`src/rtl/mem_arb_pkg.sv`:
```
// Shared encodings for the main-memory arbiter: owner, FSM states, default widths.
package mem_arb_pkg;

    localparam int ADDR_W = 9;
    localparam int DATA_W = 32;

    typedef enum logic {
        OWN_IF = 1'b0,
        OWN_DM = 1'b1
    } owner_t;

    localparam logic [1:0] ST_IDLE = 2'd0;
    localparam logic [1:0] ST_WAIT = 2'd1;
    localparam logic [1:0] ST_RESP = 2'd2;

endpackage

```
`src/rtl/mem_arb_if.sv`:
```
// Bundle of fetch port, data port, memory port and idle flag around the arbiter.
interface mem_arb_if
    import mem_arb_pkg::*;
#(
    parameter int ADDR_W = mem_arb_pkg::ADDR_W,
    parameter int DATA_W = mem_arb_pkg::DATA_W
);
    logic              if_req;
    logic [ADDR_W-1:0] if_addr;
    logic              if_gnt;
    logic              if_rvalid;
    logic [DATA_W-1:0] if_rdata;

    logic              dm_req;
    logic              dm_we;
    logic [ADDR_W-1:0] dm_addr;
    logic [DATA_W-1:0] dm_wdata;
    logic              dm_gnt;
    logic              dm_rvalid;
    logic [DATA_W-1:0] dm_rdata;

    logic              mem_en;
    logic              mem_we;
    logic [ADDR_W-1:0] mem_addr;
    logic [DATA_W-1:0] mem_wdata;
    logic [DATA_W-1:0] mem_rdata;

    logic              idle;

    // Arbiter side
    modport slave (
        input  if_req, if_addr, dm_req, dm_we, dm_addr, dm_wdata, mem_rdata,
        output if_gnt, if_rvalid, if_rdata, dm_gnt, dm_rvalid, dm_rdata,
        output mem_en, mem_we, mem_addr, mem_wdata, idle
    );

    // Pipeline stages plus memory side
    modport master (
        output if_req, if_addr, dm_req, dm_we, dm_addr, dm_wdata, mem_rdata,
        input  if_gnt, if_rvalid, if_rdata, dm_gnt, dm_rvalid, dm_rdata,
        input  mem_en, mem_we, mem_addr, mem_wdata, idle
    );

endinterface

```
`src/rtl/mem_arb_priority.sv`:
```
// Winner select between fetch and data ports; data wins unless fetch has starved STARVE_MAX times.
module mem_arb_priority #(
    parameter int STARVE_MAX = 4
) (
    input  logic CLK,
    input  logic RESET,
    input  logic arb_en,
    input  logic if_req,
    input  logic dm_req,
    output logic if_gnt,
    output logic dm_gnt
);
    localparam int CW = $clog2(STARVE_MAX + 1);

    logic [CW-1:0] starve_cnt_reg;
    logic          force_if;

    assign force_if = (starve_cnt_reg == CW'(STARVE_MAX));
    assign dm_gnt   = arb_en && dm_req && !(if_req && force_if);
    assign if_gnt   = arb_en && if_req && !dm_gnt;

    always_ff @(posedge CLK) begin
        if (RESET) begin
            starve_cnt_reg <= '0;
        end else if (if_gnt) begin
            starve_cnt_reg <= '0;
        end else if (if_req && dm_gnt && !force_if) begin
            starve_cnt_reg <= starve_cnt_reg + CW'(1);
        end
    end

endmodule

```
`src/rtl/main_memory_arbiter.sv`:
```
// Single-outstanding, fixed-latency arbiter between IF fetch and MEM data ports.
// Optional MEM_ARB_PERF_EN adds grant and conflict counters.
module main_memory_arbiter
    import mem_arb_pkg::*;
#(
    parameter int MEM_LAT    = 2,
    parameter int STARVE_MAX = 4
) (
    input  logic        CLK,
    input  logic        RESET,
    mem_arb_if.slave    bus
`ifdef MEM_ARB_PERF_EN
    ,
    output logic [31:0] perf_if_cnt,
    output logic [31:0] perf_dm_cnt,
    output logic [31:0] perf_conflict_cnt
`endif
);
    localparam logic [2:0] LAT_INIT = 3'(MEM_LAT);

    logic [1:0] state_reg, state_next;
    logic [2:0] lat_reg, lat_next;
    owner_t     owner_reg, owner_next;
    logic       we_reg, we_next;

    logic arb_en, resp_en, if_gnt, dm_gnt;

    // Grants and response pulses are suppressed while reset is held
    assign arb_en  = (state_reg == ST_IDLE) && !RESET;
    assign resp_en = (state_reg == ST_RESP) && !RESET;

    mem_arb_priority #(.STARVE_MAX(STARVE_MAX)) u_prio (
        .CLK    (CLK),
        .RESET  (RESET),
        .arb_en (arb_en),
        .if_req (bus.if_req),
        .dm_req (bus.dm_req),
        .if_gnt (if_gnt),
        .dm_gnt (dm_gnt)
    );

    always_comb begin
        state_next = state_reg;
        lat_next   = lat_reg;
        owner_next = owner_reg;
        we_next    = we_reg;
        case (state_reg)
            ST_IDLE: begin
                if (if_gnt || dm_gnt) begin
                    owner_next = dm_gnt ? OWN_DM : OWN_IF;
                    we_next    = dm_gnt && bus.dm_we;
                    lat_next   = LAT_INIT;
                    state_next = (MEM_LAT == 1) ? ST_RESP : ST_WAIT;
                end
            end
            ST_WAIT: begin
                lat_next = lat_reg - 3'd1;
                if (lat_reg == 3'd2) state_next = ST_RESP;
            end
            ST_RESP: state_next = ST_IDLE;
            default: state_next = ST_IDLE;
        endcase
    end

    always_ff @(posedge CLK) begin
        if (RESET) begin
            state_reg <= ST_IDLE;
            lat_reg   <= '0;
            owner_reg <= OWN_IF;
            we_reg    <= 1'b0;
        end else begin
            state_reg <= state_next;
            lat_reg   <= lat_next;
            owner_reg <= owner_next;
            we_reg    <= we_next;
        end
    end

    assign bus.if_gnt    = if_gnt;
    assign bus.dm_gnt    = dm_gnt;
    assign bus.mem_en    = if_gnt || dm_gnt;
    assign bus.mem_we    = dm_gnt && bus.dm_we;
    assign bus.mem_addr  = dm_gnt ? bus.dm_addr : (if_gnt ? bus.if_addr : '0);
    assign bus.mem_wdata = (dm_gnt && bus.dm_we) ? bus.dm_wdata : '0;

    assign bus.if_rvalid = resp_en && (owner_reg == OWN_IF);
    assign bus.dm_rvalid = resp_en && (owner_reg == OWN_DM);
    assign bus.if_rdata  = bus.if_rvalid ? bus.mem_rdata : '0;
    // Write completions return zero rather than whatever the memory drives
    assign bus.dm_rdata  = (bus.dm_rvalid && !we_reg) ? bus.mem_rdata : '0;

    assign bus.idle = RESET || ((state_reg == ST_IDLE) && !if_gnt && !dm_gnt);

`ifdef MEM_ARB_PERF_EN
    logic conflict;
    assign conflict = (bus.if_req && !if_gnt) || (bus.dm_req && !dm_gnt);

    always_ff @(posedge CLK) begin
        if (RESET) begin
            perf_if_cnt       <= '0;
            perf_dm_cnt       <= '0;
            perf_conflict_cnt <= '0;
        end else begin
            if (if_gnt)   perf_if_cnt       <= perf_if_cnt + 32'd1;
            if (dm_gnt)   perf_dm_cnt       <= perf_dm_cnt + 32'd1;
            if (conflict) perf_conflict_cnt <= perf_conflict_cnt + 32'd1;
        end
    end
`endif

endmodule
```
`src/flat_wrapper.sv`:
```
// flat-port wrapper written by rule: the top's interface ports become plain ports
module main_memory_arbiter_flat import mem_arb_pkg::*;
#(
    parameter int MEM_LAT    = 2,
    parameter int STARVE_MAX = 4
)
  (CLK, RESET, bus_if_req, bus_if_addr, bus_dm_req, bus_dm_we, bus_dm_addr, bus_dm_wdata, bus_mem_rdata, bus_if_gnt, bus_if_rvalid, bus_if_rdata, bus_dm_gnt, bus_dm_rvalid, bus_dm_rdata, bus_mem_en, bus_mem_we, bus_mem_addr, bus_mem_wdata, bus_idle);
  mem_arb_if bus_i ();
  input  logic CLK;
  input  logic RESET;
  input wire logic [$bits(bus_i.if_req)-1:0] bus_if_req;
  input wire logic [$bits(bus_i.if_addr)-1:0] bus_if_addr;
  input wire logic [$bits(bus_i.dm_req)-1:0] bus_dm_req;
  input wire logic [$bits(bus_i.dm_we)-1:0] bus_dm_we;
  input wire logic [$bits(bus_i.dm_addr)-1:0] bus_dm_addr;
  input wire logic [$bits(bus_i.dm_wdata)-1:0] bus_dm_wdata;
  input wire logic [$bits(bus_i.mem_rdata)-1:0] bus_mem_rdata;
  output wire logic [$bits(bus_i.if_gnt)-1:0] bus_if_gnt;
  output wire logic [$bits(bus_i.if_rvalid)-1:0] bus_if_rvalid;
  output wire logic [$bits(bus_i.if_rdata)-1:0] bus_if_rdata;
  output wire logic [$bits(bus_i.dm_gnt)-1:0] bus_dm_gnt;
  output wire logic [$bits(bus_i.dm_rvalid)-1:0] bus_dm_rvalid;
  output wire logic [$bits(bus_i.dm_rdata)-1:0] bus_dm_rdata;
  output wire logic [$bits(bus_i.mem_en)-1:0] bus_mem_en;
  output wire logic [$bits(bus_i.mem_we)-1:0] bus_mem_we;
  output wire logic [$bits(bus_i.mem_addr)-1:0] bus_mem_addr;
  output wire logic [$bits(bus_i.mem_wdata)-1:0] bus_mem_wdata;
  output wire logic [$bits(bus_i.idle)-1:0] bus_idle;
  assign bus_i.if_req = bus_if_req;
  assign bus_i.if_addr = bus_if_addr;
  assign bus_i.dm_req = bus_dm_req;
  assign bus_i.dm_we = bus_dm_we;
  assign bus_i.dm_addr = bus_dm_addr;
  assign bus_i.dm_wdata = bus_dm_wdata;
  assign bus_i.mem_rdata = bus_mem_rdata;
  assign bus_if_gnt = bus_i.if_gnt;
  assign bus_if_rvalid = bus_i.if_rvalid;
  assign bus_if_rdata = bus_i.if_rdata;
  assign bus_dm_gnt = bus_i.dm_gnt;
  assign bus_dm_rvalid = bus_i.dm_rvalid;
  assign bus_dm_rdata = bus_i.dm_rdata;
  assign bus_mem_en = bus_i.mem_en;
  assign bus_mem_we = bus_i.mem_we;
  assign bus_mem_addr = bus_i.mem_addr;
  assign bus_mem_wdata = bus_i.mem_wdata;
  assign bus_idle = bus_i.idle;
  main_memory_arbiter #(.MEM_LAT(MEM_LAT), .STARVE_MAX(STARVE_MAX)) u_core (.CLK(CLK), .RESET(RESET), .bus(bus_i));
endmodule
```
`config.mk`:
```
export PLATFORM = asap7
export DESIGN_NAME = main_memory_arbiter_flat
export DESIGN_NICKNAME = d
export VERILOG_FILES = /design/src/rtl/mem_arb_pkg.sv /design/src/rtl/mem_arb_if.sv /design/src/rtl/mem_arb_priority.sv /design/src/rtl/main_memory_arbiter.sv /design/src/flat_wrapper.sv
export SDC_FILE = /design/constraint.sdc
export NUM_CORES = 1
export LEC_CHECK = 0
export BUFFER_PORTS_ARGS = -buffer_cell BUFx2_ASAP7_75t_R
export CAP_MARGIN = 0
export CELL_PAD_IN_SITES_DETAIL_PLACEMENT = 1
export CELL_PAD_IN_SITES_GLOBAL_PLACEMENT = 2
export CORE_MARGIN = 1
export CORE_UTILIZATION = 16
export CORNER = BC
export DETAILED_ROUTE_END_ITERATION = 8
export PLACE_DENSITY_LB_ADDON = 0.1
export SLEW_MARGIN = 20
export SYNTH_ARGS = -nofsm -noshare
export SYNTH_HDL_FRONTEND = slang
export SYNTH_SLANG_ARGS = --single-unit
export TNS_END_PERCENT = 50
```
`constraint.sdc`:
```
# times in ps, capacitances in fF
create_clock -name CLK -period 210 [get_ports CLK]
set_input_delay 10.5 -clock CLK [delete_from_list [all_inputs] [get_ports CLK]]
set_output_delay 10.5 -clock CLK [all_outputs]
set_load 2 [all_outputs]
```
==> results of run 1 <==
## cell type report
cell class | instances | area share [%]
clock buffers | 4 | 1.12
inverters | 12 | 1.50
flip-flops and latches | 10 | 7.79
multi-input cells | 154 | 41.3
repair buffers | 210 | 42.0
well taps | 82 | 6.32
## cell usage in the layout, fill, tap and decap left out, types with 2 or more instances in the layout
master	netlist	layout
AND2x4	11	12
BUFx3	4	9
AND2x2	58	57
AND4x1	2	2
BUFx4	0	3
OR3x1	4	4
DFFHQNx1	10	8
OR4x1	2	2
INVx1	10	10
OAI21x1	3	3
BUFx4f	1	2
AO32x1	10	10
AND3x1	36	36
AND3x4	1	3
BUFx2	6	197
NOR2x2	1	3
OA211x2	5	5
NAND2x1	5	5
DFFHQNx2	0	2
AO21x1	3	3
OA21x2	3	3
## worst min-delay path by stage
stage / endpoint / from / cells past startpoint
floorplan: u_core.we_reg / bus_dm_we / 1
global placement: u_core.we_reg / bus_dm_we / 2
detailed placement: u_core.we_reg / bus_dm_we / 2
CTS: u_core.state_reg[0] / RESET / 3
global route: u_core.state_reg[0] / RESET / 3
finish: u_core.state_reg[0] / RESET / 3
## synthesized netlist by cell type, types with 2 or more instances
cell type	number
DFFHQNx1	10
INVx1	10
NAND2x1	5
AO32x1	10
AND2x2	58
OA211x2	5
OA21x2	3
INVx2	2
AND4x1	2
OR4x1	2
AND2x4	11
AND3x1	36
AO21x1	3
BUFx3	4
NOR2x1	2
OR3x1	4
OAI21x1	3
BUFx2	6
BUFx6f	5
## cell families after synthesis
family	count (synthesis)	share of synthesized area [%]
simple gates	126	59.3
buf+inv	29	12.1
compound gates	25	14.2
flops	10	14.4
## metrics by stage
stage / setup WS (ps) / area, um2 / hold slack [ps] / power [W]
after floorplan: 52.0 / 20.3 / 13.1 / 0.000230
after global placement: 27.6 / 35.8 / 27.1 / 0.000297
after detailed placement: 27.2 / 35.8 / 27.6 / 0.000297
after CTS: 0.0772 / 36.9 / 2.44 / 0.000378
after global routing: -2.61 / 37.8 / 4.97 / 0.000397
final: 4.10 / 37.8 / 4.11 / 0.000381
## routing by layer
metal | track usage, % | vias to the layer above
M5 | 4.59 | 0
M1 | - | 1049
M2 | 12.5 | 1208
M3 | 11.6 | 246
M7 | 0 | -
M6 | 0 | 0
M4 | 4.97 | 87
## power by group through the flow
| stage | Combinational, W | Sequential [W] | Clock, W |
|---|---|---|---|
| finish | 0.000207 | 0.000101 | 0.0000733 |
| detailed placement | 0.000192 | 0.000104 | 0 |
| floorplan | 0.000130 | 0.0000997 | 0 |
| global placement | 0.000193 | 0.000104 | 0 |
| CTS | 0.000203 | 0.000100 | 0.0000749 |
| global route | 0.000219 | 0.000101 | 0.0000771 |
## what timing repair did
item,4_1_cts,5_1_grt
setup endpoints to repair,105,105
gates cloned,1,2
resized for setup,5,12
hold buffers,1,0
hold endpoints to repair,1,0
pin swaps,1,5
setup buffers,3,2
## critical path, cell delays in order (launching register included)
cell      delay, ps
DFFHQNx1         46
OA31x2           32
BUFx6f           15
AND3x4           28
AND2x2           19
BUFx2            15
==> flow_metrics.env, run 1 <==
export IMPL_clock_sinks=10
export IMPL_timing_hold_violations_final=0
export IMPL_numPortBuffers=198
export IMPL_worstSkewPairLatency_ps=36
export IMPL_synthesis_area_um2=20.3
export IMPL_fp_dieW_um=13.3
export IMPL_multiInputGateArea_um2=15.6
export IMPL_area_growth_pct=86.3
export IMPL_synth_ff_latch_count=10
export IMPL_dr_wl_m3_um=422
export IMPL_drt_first_iter_violations=41
export IMPL_netSwitchingFraction_pct=36.1
export IMPL_cp_data_arrival_time_ps=195
export IMPL_synth_cell_types=28
export IMPL_postSynth_topFlopCell="DFFHQNx1"
export IMPL_fin_setup_tns_ps=0
export IMPL_final_cells=472
export IMPL_detailroute_via_count=2590
export IMPL_worst_vdd_ir_uv=3930
export IMPL_worstPathMaxFanout=17
export IMPL_avgRoutedWirePerCell_um=2.15
export IMPL_slew_headroom_pct=80.7
export IMPL_power_density_cell_area_mw_per_mm2=10100
export IMPL_grtUsageTotal_pct=6.73
export IMPL_netlist_area_leader_share_pct=25.0
export IMPL_globalplace_congestion=0.588
export IMPL_cts_buffers=3
export IMPL_power_leakage_nw=27.7
export IMPL_boundaryPins=199
export IMPL_reg2reg_slack_ps=55
export IMPL_worstMarginPinSlew_ps=61.6
export IMPL_via_count_of_the_first_global_routing_pass=2603
export IMPL_synth_top_cells_by_area="AND2x2, AND3x1, DFFHQNx1"
export IMPL_hold_path_class="in -> reg"
export IMPL_comb_power_share_pct=54.4
export IMPL_synth_fp_nets=277
export IMPL_timing_final_max_slew_violations=0
export IMPL_final_setup_skew_ps=1.11
export IMPL_run_status="complete, no violations"
export IMPL_ys_seq_area_share_pct=14.4
export IMPL_ant_nets=0
export IMPL_dp_cells=459
export IMPL_dr_pass1_iters=3
export IMPL_setup_repair_after_global_routing_missed_its_margin="true"
export IMPL_power_frac_seq_pct=26.4
export IMPL_timing_critical_path_required_ps=200
export IMPL_cts_htree_levels=1
export IMPL_die_area_um2=176
export IMPL_fin_crit_sh_pct=98.0
export IMPL_post_route_cells_drive_above_1_share_pct=78.5
export IMPL_syn_inst=190
export IMPL_switching_power_of_the_nets_w=0.000138
export IMPL_grt_first_pass_wirelength_um=1500
export IMPL_clock_root_buffer="BUFx4"
export IMPL_critPathCapture="bus_mem_wdata[21]"
export IMPL_area_sequential_um2=2.95
export IMPL_initial_utilization_pct=16.3
export IMPL_rows=41
export IMPL_worstReg2RegStart="u_core.state_reg[1]"
export IMPL_grt_ovfl_total=0
export IMPL_startpoint_type="register"
export IMPL_r2r_worst_path_cells=5
export IMPL_final_nets=478
export IMPL_post_route_min_period_ps=206
export IMPL_count_of_fill_cells_added_during_filler_insertion=802
export IMPL_pwr_share_clk_pct=19.2
export IMPL_max_clock_freq_ghz=4.86
export IMPL_fp_coreArea_um2=124
export IMPL_m4_length_um=148
export IMPL_highest_signal_layer="M5"
export IMPL_async_reset_ff_share_pct=0
export IMPL_drv_max_cap_violation_count=0
export IMPL_final_core_util_pct=30.4
export IMPL_drt_m2_wl_um=334
export IMPL_synth_area_leader_cell="AND2x2"
export IMPL_dp_final_hpwl_um=856
export IMPL_mean_area_per_synthesized_cell_um2=0.107
export IMPL_vias_per_cell=5.49
export IMPL_worstSetupStartpoint="u_core.u_prio.starve_cnt_reg[2]"
export IMPL_worst_setup_path_end_kind="output pin"
export IMPL_die_height_um=13.3
export IMPL_cts_tree="built"
export IMPL_antenna_cells=0
export IMPL_post_route_drc=0
export IMPL_drt_wl_total_um=1010
export IMPL_clockBufferDepth=2
export IMPL_worstSetupPathType="reg -> out"
export IMPL_setup_viol_count_final=0
export IMPL_pin_count_of_the_biggest_net_entering_global_routing=34
export IMPL_path_clk_slew_ps=12
export IMPL_yosys_warnings=1
export IMPL_critical_r2r_capture="u_core.we_reg"
export IMPL_cellInternalPower_w=0.000243
No activity file was read; power rests on OpenSTA's default activity.
==> run 2, diff against run 1 <==
SYNTH_HIERARCHICAL = 1   (was unset)
SYNTH_MINIMUM_KEEP_SIZE = 0   (was unset)
==> run 2 against run 1 <==
- the run now ends with negative setup slack unresolved
- via count rose by 3.4%
- core utilization grew 1.3 points
- non-clock buffer count increased by 8
- final cell count is 2.1% higher
- critical path depth is 2 higher
- fmax down 5.9%
- combinational power shrank 22%
- global-route usage decreased by 0.21 points
- clock power rose by 2%
- wire length is 3.6% lower
- highest routed layer unchanged
==> flow_metrics.env, run 2 <==
export IMPL_run_status="finished with violations"
export IMPL_failed_checks="negative setup slack"
export IMPL_combinational_family_with_the_most_area_after_synthesis="simple AND/OR/NAND/NOR gates"
export IMPL_via_count_of_the_first_global_routing_pass=2692
export IMPL_final_setup_skew_ps=1.03
export IMPL_post_route_cells_drive_above_1_share_pct=80.8
export IMPL_synth_fp_nets=282
export IMPL_timing_critical_path_required_ps=200
export IMPL_area_growth_pct=94.2
export IMPL_rows=41
export IMPL_vias_per_cell=5.55
export IMPL_pin_count_of_the_biggest_net_entering_global_routing=34
export IMPL_r2r_worst_path_cells=7
export IMPL_worstReg2RegStart="u_core/state_reg[1]"
export IMPL_final_nets=488
export IMPL_dp_worst_setup_slack_ps=13.4
export IMPL_setup_repair_after_global_routing_missed_its_margin="true"
export IMPL_path_clk_slew_ps=12
export IMPL_dp_cells=466
export IMPL_clock_sinks=10
export IMPL_worstSkewPairLatency_ps=36
export IMPL_detailroute_via_count=2677
export IMPL_die_area_um2=175
export IMPL_clockBufferDepth=2
export IMPL_synth_top_cells_by_area="AND2x2, AND3x1, DFFHQNx1"
export IMPL_final_cells=482
export IMPL_synth_cell_types=31
export IMPL_cts_htree_levels=1
export IMPL_area_sequential_um2=2.92
export IMPL_post_synth_xor_area_fraction_pct=0
export IMPL_post_route_drc=0
export IMPL_syn_inst=195
export IMPL_setup_slack_ps=-8.70
export IMPL_final_common_cell="BUFx2"
export IMPL_max_clock_freq_ghz=4.57
export IMPL_synth_compound_area_share_pct=16.3
export IMPL_power_leakage_nw=29.8
export IMPL_ys_seq_area_share_pct=14.4
export IMPL_clock_root_buffer="BUFx4"
export IMPL_netlist_area_leader_share_pct=30.7
export IMPL_cts_buffers=3
export IMPL_count_of_fill_cells_added_during_filler_insertion=809
export IMPL_startpoint_type="register"
export IMPL_mean_area_per_synthesized_cell_um2=0.104
export IMPL_p_total_w=0.000321
export IMPL_timing_final_max_slew_violations=0
export IMPL_synth_simple_gate_area_share_pct=57.6
export IMPL_dr_pass1_iters=4
export IMPL_fp_coreArea_um2=124
export IMPL_synth_cells_most_frequent="AND2x2, AND3x1, INVx1"
export IMPL_avgRoutedWirePerCell_um=2.03
export IMPL_numPortBuffers=198
export IMPL_hold_path_class="in -> reg"
export IMPL_critical_r2r_capture="u_core/lat_reg[1]"
export IMPL_die_height_um=13.2
export IMPL_fin_crit_sh_pct=104
export IMPL_synthesis_area_um2=20.2
export IMPL_worstSetupStartpoint="u_core/state_reg[1]"
export IMPL_worst_vdd_ir_uv=2670
export IMPL_dp_final_hpwl_um=821
export IMPL_critPathCapture="bus_mem_addr[3]"
export IMPL_worstPathMaxFanout=8
export IMPL_worst_setup_path_end_kind="output pin"
export IMPL_fp_dieW_um=13.2
export IMPL_power_density_cell_area_mw_per_mm2=8170
export IMPL_multiInputGateArea_um2=15.3
export IMPL_grt_ovfl_total=0
export IMPL_synth_ff_latch_count=10
export IMPL_most_common_layout_cells="BUFx2, AND2x2, BUFx3"
export IMPL_worstMarginPinSlew_ps=81.8
export IMPL_placed_cell_area_um2=36.4
export IMPL_worst_hold_path_num_cells=3
export IMPL_setup_viol_count_final=35
export IMPL_initial_utilization_pct=16.3
export IMPL_cp_data_arrival_time_ps=208
export IMPL_postSynth_topFlopCell="DFFHQNx1"
export IMPL_globalplace_congestion=0.540
export IMPL_drv_max_cap_violation_count=0
export IMPL_slew_headroom_pct=74.4
export IMPL_grtUsageTotal_pct=6.51
export IMPL_grt_first_pass_wirelength_um=1460
export IMPL_async_reset_ff_share_pct=0
export IMPL_yosys_cell_count_top_type="AND2x2"
export IMPL_drt_first_iter_violations=33
export IMPL_final_design_area_no_fill_um2=39.2
export IMPL_timing_hold_violations_final=0
export IMPL_cts_tree="built"
export IMPL_yosys_warnings=34
export IMPL_boundaryPins=199
export IMPL_ant_nets=0
export IMPL_yosys_area_share_adder_pct=0
export IMPL_worstSetupPathType="reg -> out"
export IMPL_synth_area_leader_cell="AND2x2"
export IMPL_reg2reg_slack_ps=20
export IMPL_drt_wl_total_um=978
export IMPL_post_route_min_period_ps=219
export IMPL_antenna_cells=0
run 2: cell types whose count changed in the layout (fill, tap and decap cells not counted), moves of 3 or more:
| cell | previous run | this run |
|---|---|---|
| AND2x4 | 12 | 6 |
| OR3x1 | 4 | 1 |
| NOR2x2 | 3 | 0 |
| AND2x2 | 57 | 66 |
| AO22x2 | 0 | 6 |
| AND3x4 | 3 | 0 |
| BUFx2 | 197 | 164 |
| NAND2x1 | 5 | 0 |
| AO32x1 | 10 | 3 |
| BUFx3 | 9 | 48 |
run 2: cell families (layout without fill, tap and decap cells):
family / Yosys count / in the layout
AOI/OAI and AO/OA: 26 / 26
buffers and inverters: 33 / 238
DFF: 10 / 10
and+or+nand+nor: 126 / 126
run 2: report_power, final:
part | total (W) | leakage (nW) | internal (W) | switching, W
Clock | 0.0000747 | 0.315 | 0.0000455 | 0.0000292
Combinational | 0.000161 | 27.8 | 0.0000901 | 0.0000705
Sequential | 0.0000853 | 1.63 | 0.0000806 | 0.00000469
run 2: worst min-delay path by stage:
stage                     start                               to  slack (ps)
final                     RESET              u_core/state_reg[1]           4
after global placement    RESET              u_core/state_reg[0]          35
after CTS                 RESET              u_core/state_reg[1]           4
after floorplan           RESET  u_core/u_prio/starve_cnt_reg[0]          20
after global routing      RESET              u_core/state_reg[1]           5
after detailed placement  RESET              u_core/state_reg[0]          35
run 2: final cells by class:
type / count / area share, %
clock buffer: 4 / 1.08
inverter: 16 / 2.12
multi-input combinational: 152 / 39.0
sequential: 10 / 7.43
tap: 82 / 6.09
timing repair buffer: 218 / 44.3
run 2: per-stage QoR:
stage          hold WS [ps]  TNS, ps  utilization, %
6_report               4.32     -101            31.7
5_1_grt                5.44     -330            31.7
4_1_cts                3.57     -114            31.0
3_5_place_dp           34.6        0            29.4
3_3_place_gp           34.7        0            29.4
2_1_floorplan          19.8    -1.07               -
run 2: critical path: stages (launching register included):
cell and delay (ps):
DFFHQNx1 41, AND2x4 19, AND2x4 13, OA211x2 37
INVx2 10, AND2x4 17, AO22x2 18, BUFx3 13
run 2: layer usage:
layer	vias to the layer above	track usage (%)	routed length (um)
M1	1067	-	-
M2	1252	13.0	359
M3	253	10.7	359
M4	105	4.54	142
M5	0	4.50	117
M6	0	0	0
M7	-	0	0
run 2: timing repair:
| item | in CTS | in global routing |
|---|---|---|
| hold endpoints to repair | 1 | 0 |
| hold buffers | 1 | 0 |
| pin swaps | 25 | 8 |
| setup endpoints to repair | 107 | 107 |
| gates resized for setup | 42 | 15 |
| setup buffers | 6 | 5 |
| cloned | 1 | 0 |
